**src/rtl/fetch_ifid.sv**
```systemverilog
// Fetch stage with IF/ID register, one-word holding buffer and
// variable-latency imem req/done handshake.
//
// Ports:
//   clk, rst (async, active-low)
//   Stall, redirect_valid, redirect_pc, halt : control from decode
//   imem_req/imem_addr out, imem_rdata/imem_done in : instruction memory
//   instruction, PC_2, if_valid : IF/ID register to decode
//   fetch_stall : IF/ID bubbled because memory is busy
//   err : sticky misaligned-fetch flag (only when FETCH_ALIGN_ERR_EN defined)
//
// Optional feature macro: FETCH_ALIGN_ERR_EN
module fetch_ifid #(
    parameter logic [15:0] RESET_PC  = 16'h0000,
    parameter logic [15:0] NOP_INSTR = 16'h0800
) (
    input  logic        clk,
    input  logic        rst,
    input  logic        Stall,
    input  logic        redirect_valid,
    input  logic [15:0] redirect_pc,
    input  logic        halt,
    input  logic [15:0] imem_rdata,
    input  logic        imem_done,
    output logic        imem_req,
    output logic [15:0] imem_addr,
    output logic [15:0] instruction,
    output logic [15:0] PC_2,
    output logic        if_valid,
    output logic        fetch_stall,
    output logic        err
);

    typedef enum logic [1:0] {
        S_FETCH,
        S_WAIT,
        S_DRAIN,
        S_HALT
    } state_t;

    state_t      r_state;
    logic [15:0] r_pc;
    logic [15:0] r_addr;
    logic [15:0] r_instr;
    logic [15:0] r_pc2;
    logic        r_valid;
    logic        r_buf_full;
    logic [15:0] r_buf_instr;
    logic [15:0] r_buf_pc2;
    logic        r_buf_valid;
    logic        r_halt_pend;

    state_t      w_nxt_state;
    logic [15:0] w_nxt_pc;
    logic [15:0] w_nxt_instr;
    logic [15:0] w_nxt_pc2;
    logic        w_nxt_valid;
    logic        w_nxt_buf_full;
    logic [15:0] w_nxt_buf_instr;
    logic [15:0] w_nxt_buf_pc2;
    logic        w_nxt_buf_valid;
    logic        w_nxt_halt_pend;

    logic        w_req;
    logic [15:0] w_addr;
    logic        w_take;
    logic        w_bad;
    logic [15:0] w_word;
    logic [15:0] w_pc_inc;

    // A full buffer blocks new requests only while decode is stalled;
    // the cycle it drains, the next request goes out.
    assign w_req = ((r_state == S_FETCH) && (!r_buf_full || !Stall))
                 || (r_state == S_WAIT) || (r_state == S_DRAIN);
    // Outstanding accesses keep their latched address, even after the
    // PC has been redirected.
    assign w_addr   = (r_state == S_FETCH) ? r_pc : r_addr;
    assign w_take   = w_req && imem_done && (r_state != S_DRAIN);
    assign w_pc_inc = r_pc + 16'd2;

`ifdef FETCH_ALIGN_ERR_EN
    logic r_err;
    assign w_bad = w_addr[0];
    assign err   = r_err;
    always_ff @(posedge clk or negedge rst) begin
        if (!rst) r_err <= 1'b0;
        else if (w_req && w_addr[0]) r_err <= 1'b1;
    end
`else
    assign w_bad = 1'b0;
    assign err   = 1'b0;
`endif

    assign w_word      = w_bad ? NOP_INSTR : imem_rdata;
    assign imem_req    = w_req;
    assign imem_addr   = w_addr;
    assign instruction = r_instr;
    assign PC_2        = r_pc2;
    assign if_valid    = r_valid;
    assign fetch_stall = (r_state != S_HALT) && !Stall
                       && !r_buf_full && !w_take;

    always_comb begin
        w_nxt_state     = r_state;
        w_nxt_pc        = r_pc;
        w_nxt_instr     = r_instr;
        w_nxt_pc2       = r_pc2;
        w_nxt_valid     = r_valid;
        w_nxt_buf_full  = r_buf_full;
        w_nxt_buf_instr = r_buf_instr;
        w_nxt_buf_pc2   = r_buf_pc2;
        w_nxt_buf_valid = r_buf_valid;
        w_nxt_halt_pend = r_halt_pend;
        if (redirect_valid && (r_state != S_HALT)) begin
            w_nxt_pc        = redirect_pc;
            w_nxt_buf_full  = 1'b0;
            w_nxt_instr     = NOP_INSTR;
            w_nxt_valid     = 1'b0;
            w_nxt_halt_pend = 1'b0;
            w_nxt_state     = (w_req && !imem_done) ? S_DRAIN : S_FETCH;
        end else if (halt && !Stall && (r_state != S_HALT)) begin
            w_nxt_buf_full  = 1'b0;
            w_nxt_instr     = NOP_INSTR;
            w_nxt_valid     = 1'b0;
            w_nxt_halt_pend = 1'b1;
            w_nxt_state     = (w_req && !imem_done) ? S_DRAIN : S_HALT;
        end else begin
            unique case (r_state)
                S_HALT: begin
                    w_nxt_instr = NOP_INSTR;
                    w_nxt_valid = 1'b0;
                end
                S_DRAIN: begin
                    if (imem_done)
                        w_nxt_state = r_halt_pend ? S_HALT : S_FETCH;
                    if (!Stall) begin
                        w_nxt_instr = NOP_INSTR;
                        w_nxt_valid = 1'b0;
                    end
                end
                S_FETCH, S_WAIT: begin
                    if (w_take) begin
                        w_nxt_pc    = w_pc_inc;
                        w_nxt_state = S_FETCH;
                        if (r_buf_full) begin
                            // Buffer feeds IF/ID; new word refills it.
                            w_nxt_instr     = r_buf_instr;
                            w_nxt_pc2       = r_buf_pc2;
                            w_nxt_valid     = r_buf_valid;
                            w_nxt_buf_instr = w_word;
                            w_nxt_buf_pc2   = w_pc_inc;
                            w_nxt_buf_valid = !w_bad;
                        end else if (!Stall) begin
                            w_nxt_instr = w_word;
                            w_nxt_pc2   = w_pc_inc;
                            w_nxt_valid = !w_bad;
                        end else begin
                            w_nxt_buf_full  = 1'b1;
                            w_nxt_buf_instr = w_word;
                            w_nxt_buf_pc2   = w_pc_inc;
                            w_nxt_buf_valid = !w_bad;
                        end
                    end else begin
                        if (w_req) w_nxt_state = S_WAIT;
                        if (r_buf_full && !Stall) begin
                            w_nxt_instr    = r_buf_instr;
                            w_nxt_pc2      = r_buf_pc2;
                            w_nxt_valid    = r_buf_valid;
                            w_nxt_buf_full = 1'b0;
                        end else if (!Stall) begin
                            w_nxt_instr = NOP_INSTR;
                            w_nxt_valid = 1'b0;
                        end
                    end
                end
            endcase
        end
    end

    always_ff @(posedge clk or negedge rst) begin
        if (!rst) begin
            r_state     <= S_FETCH;
            r_pc        <= RESET_PC;
            r_addr      <= RESET_PC;
            r_instr     <= NOP_INSTR;
            r_pc2       <= 16'h0000;
            r_valid     <= 1'b0;
            r_buf_full  <= 1'b0;
            r_buf_instr <= NOP_INSTR;
            r_buf_pc2   <= 16'h0000;
            r_buf_valid <= 1'b0;
            r_halt_pend <= 1'b0;
        end else begin
            r_state     <= w_nxt_state;
            r_pc        <= w_nxt_pc;
            r_addr      <= w_addr;
            r_instr     <= w_nxt_instr;
            r_pc2       <= w_nxt_pc2;
            r_valid     <= w_nxt_valid;
            r_buf_full  <= w_nxt_buf_full;
            r_buf_instr <= w_nxt_buf_instr;
            r_buf_pc2   <= w_nxt_buf_pc2;
            r_buf_valid <= w_nxt_buf_valid;
            r_halt_pend <= w_nxt_halt_pend;
        end
    end

endmodule

```
**config.mk**
```make
export PLATFORM = ihp-sg13g2
export DESIGN_NAME = fetch_ifid
export DESIGN_NICKNAME = d
export VERILOG_FILES = /design/src/rtl/fetch_ifid.sv
export SDC_FILE = /design/constraint.sdc
export NUM_CORES = 1
export LEC_CHECK = 0
export BUFFER_PORTS_ARGS = -buffer_cell sg13g2_buf_2
export CAP_MARGIN = 20
export CELL_PAD_IN_SITES_DETAIL_PLACEMENT = 0
export CELL_PAD_IN_SITES_GLOBAL_PLACEMENT = 1
export CORE_MARGIN = 20
export CORE_UTILIZATION = 25
export DETAILED_ROUTE_END_ITERATION = 10
export HOLD_SLACK_MARGIN = 0.06
export MAX_ROUTING_LAYER = Metal4
export PLACE_DENSITY_LB_ADDON = 0.12
export SYNTH_ARGS = -nofsm -noshare
export SYNTH_HDL_FRONTEND = slang
export SYNTH_SLANG_ARGS = --single-unit
```
**constraint.sdc**
```tcl
create_clock -name clk -period 1.3 [get_ports clk]
set_clock_uncertainty 0.05 [all_clocks]
set_input_delay 0.065 -clock clk [delete_from_list [all_inputs] [get_ports clk]]
set_output_delay 0.065 -clock clk [all_outputs]
set_load 0.01 [all_outputs]
```
==> key figures <==
Logic synthesis
  • Synthesized area: 0.00880 mm²
  • Post-Syn Area per Cell: 19.1 µm²
  • Distinct cells, synth: 31
  • Largest cells by area after synthesis: dfrbpq_1, mux2_1, o21ai_1
  • Yosys top cell area share: 56.8%
  • Post-synthesis register bit count: 102
  • Cells after synthesis: 460
  • Mapped Nets: 498
  • Sequential area share after synthesis: 56.8%
  • Synth warnings: 1
  • Leading area contributor after synthesis: dfrbpq_1

Global routing
  • Gr usage total: 6.92%
  • First-pass GRT wire length: 28.9 mm
  • Initial antenna violation count: 0
  • Vias in the first global route: 4288
  • Total gr overflow: 0
  • Largest net degree at the start of global routing: 17

Place
  • Detailed Place HPWL: 15.1 mm
  • Placed cells: 594
  • # port buffers: 88
  • Setup slack at placement: 0.0566 ns
  • Placer Congestion: 0.619
  • Post-placement cell area: 0.0100 mm²

Floorplan
  • Die area: 0.0518 mm²
  • DIE WIDTH: 228 µm
  • # rows: 48
  • IO Pins: 90
  • Tap Count: 0
  • Initial core utilization: 25.9%
  • Die H: 228 µm
  • Core area: 0.0340 mm²

Routing
  • Metal2 wire length: 9.67 mm
  • Wire length on Metal3: 9.19 mm
  • Residual DRC: 0
  • Drt via density: 5.69
  • Routed Antenna Nets: 0
  • Drt first pass iters: 4
  • Final WL: 18.9 mm
  • Routed WL per cell: 28.5 µm
  • Wire length on Metal4: 39 µm
  • Starting DRT DRC Count: 66
  • Via Count: 3770

Pwr
  • Leakage Power: 1470 nW
  • Design Power: 11.6 mW
  • Maximum vdd drop: 8960 µV
  • Cell Pwr Density: 1000 mW/mm²

Clocking
  • Clock Latency Late Sink: 0.30 ns
  • Clock Path Buffers: 2
  • CTS tree: built
  • TritonCTS buffer count: 17
  • Clock sinks: 102
  • CTS root buf: buf_8
  • H-tree lvl count: 4
  • Clock-pin slew on the worst setup and hold paths: 0.03 ns

STA
  • Max-fanout violation count: 1
  • Final period util: 95.1%
  • Worst rel slew slack: 89.3%
  • Hold WS: 0.0844 ns
  • Min setup slack post-route: 0.0635 ns
  • Max-slew violation count: 0
  • Final setup violating endpoints: 0
  • Slew @ Worst Pin: 0.267 ns
  • Final setup TNS: 0 ns
  • Hold Fails Final Rpt: 0
  • Highest Clock Rate: 809 MHz
  • Minimum clock period: 1.24 ns
  • RSZ-0062 raised after global routing: true

Critical path
  • Worst setup SP type: input pin
  • CP arrival: 1.35 ns
  • Req. time, crit path: 1.41 ns
  • Worst Path Max Fanout: 8
  • CP Capture Type: flop
  • CP Class: in2reg

Layout
  • Commonest non-fill, non-tap cell in the layout: buf_2
  • Share of cells above drive strength 1: 24.0%
  • Layout Utilization: 34.1%
  • Most frequent cells in the layout: buf_2, dfrbpq_1, nand2_1
  • Design area: 0.0116 mm²
  • Fillers: 2235
  • Antenna cells: 0
  • Layout area overhead: 31.6%
  • # nets final: 693
  • Post-Layout Cell Count: 663

Hold path
  • HP Class: in2reg

Status
  • Failing checks: max-fanout violations
  • Status: complete, but fails checks

Job
  • Max Cap Viol: 0
## routing by layer
| layer | vias up | global-route usage (%) | share of wire [%] |
|---|---|---|---|
| Metal2 | 1717 | 11.4 | 51 |
| Metal5 | - | - | 0 |
| Metal4 | 0 | 0 | 0.21 |
| Metal3 | 4 | 8.86 | 49 |
| Metal1 | 2049 | - | - |
## synthesized netlist by cell type, drive strengths merged
| cell | number |
|---|---|
| dfrbpq | 102 |
| nand2 | 70 |
| o21ai | 63 |
| mux2 | 46 |
| buf | 38 |
| nor2 | 27 |
| a22oi | 17 |
| a21oi | 16 |
| xor2 | 16 |
| xnor2 | 13 |
| inv | 9 |
| nand3 | 8 |
| nand2b | 6 |
| nor3 | 5 |
| a21o | 4 |
| nor4 | 4 |
| and2 | 3 |
| nand4 | 3 |
| nor2b | 3 |
| and3 | 2 |
| or2 | 2 |
| a221oi | 1 |
| nand3b | 1 |
| tielo | 1 |
## timing repair
item                                   4_1_cts  5_1_grt
pin swaps                                    1        3
setup buffers                                3        5
cloned                                       0        0
hold buffers                                35        0
gates resized for setup                     10       11
endpoints found under the hold margin       53        0
setup endpoints to repair                   16       24
## where the power goes
part	switching, mW	internal [mW]	total, mW
logic	1.22	1.38	2.60
registers	0.362	5.81	6.18
clock network	0.964	1.87	2.83
total	2.54	9.06	11.6
## cells by family (layout without fill, tap and decap cells)
logic type,after synthesis,in the layout,share of synthesized area (%)
buffers and inverters,47,250,5.36
and+or+nand+nor,134,134,12.4
muxes,46,46,9.48
AOI/OAI and AO/OA,101,101,11.1
DFF,102,102,56.8
xor gates and xnor gates,29,29,4.78
other,1,1,0.0825
## path summary, 6_finish.rpt
path / start / endpoint / slack, ns / depth (start not counted)
worst max-delay path: imem_done / r_pc[13] / 0.06 / 9
worst min register to register: instruction[1] / instruction[1] / 0.23 / 2
min in group asynchronous: rst / r_pc[11] / 0.35 / 2
worst max register to register: r_state[1] / r_pc[13] / 0.07 / 7
worst min-delay path: halt / r_buf_full / 0.08 / 5
max in group asynchronous: rst / r_buf_pc2[14] / 0.39 / 4
## area by class of cell
cell class / instances / area [µm²] / area share, %
repair buffers: 214 / 2370 / 20.4
clock buffers: 17 / 749 / 6.47
flip-flops and latches: 102 / 5000 / 43.2
multi-input cells: 310 / 3350 / 29.0
inverters: 9 / 49.0 / 0.423
tie cells: 1 / 7.26 / 0.0627
clock inverters: 10 / 54.4 / 0.470
## critical path, stage by stage
cell and delay [ns]:
dlygate4sd3_1 0.35, buf_2 0.09, nand2b_1 0.09, a221oi_1 0.16, buf_4 0.19, buf_8 0.09
nand2_1 0.06, xnor2_1 0.12, o21ai_1 0.11
## flip-flops by register name (all words and copies together), names as in the netlist
name and count:
r_buf_valid 1, instruction 16, PC_2 16, r_buf_full 1
r_state 2, r_buf_instr 16, r_pc 16, r_buf_pc2 16
r_halt_pend 1, if_valid 1, r_addr 16
Note: power is estimated with default switching activity, not from simulation.
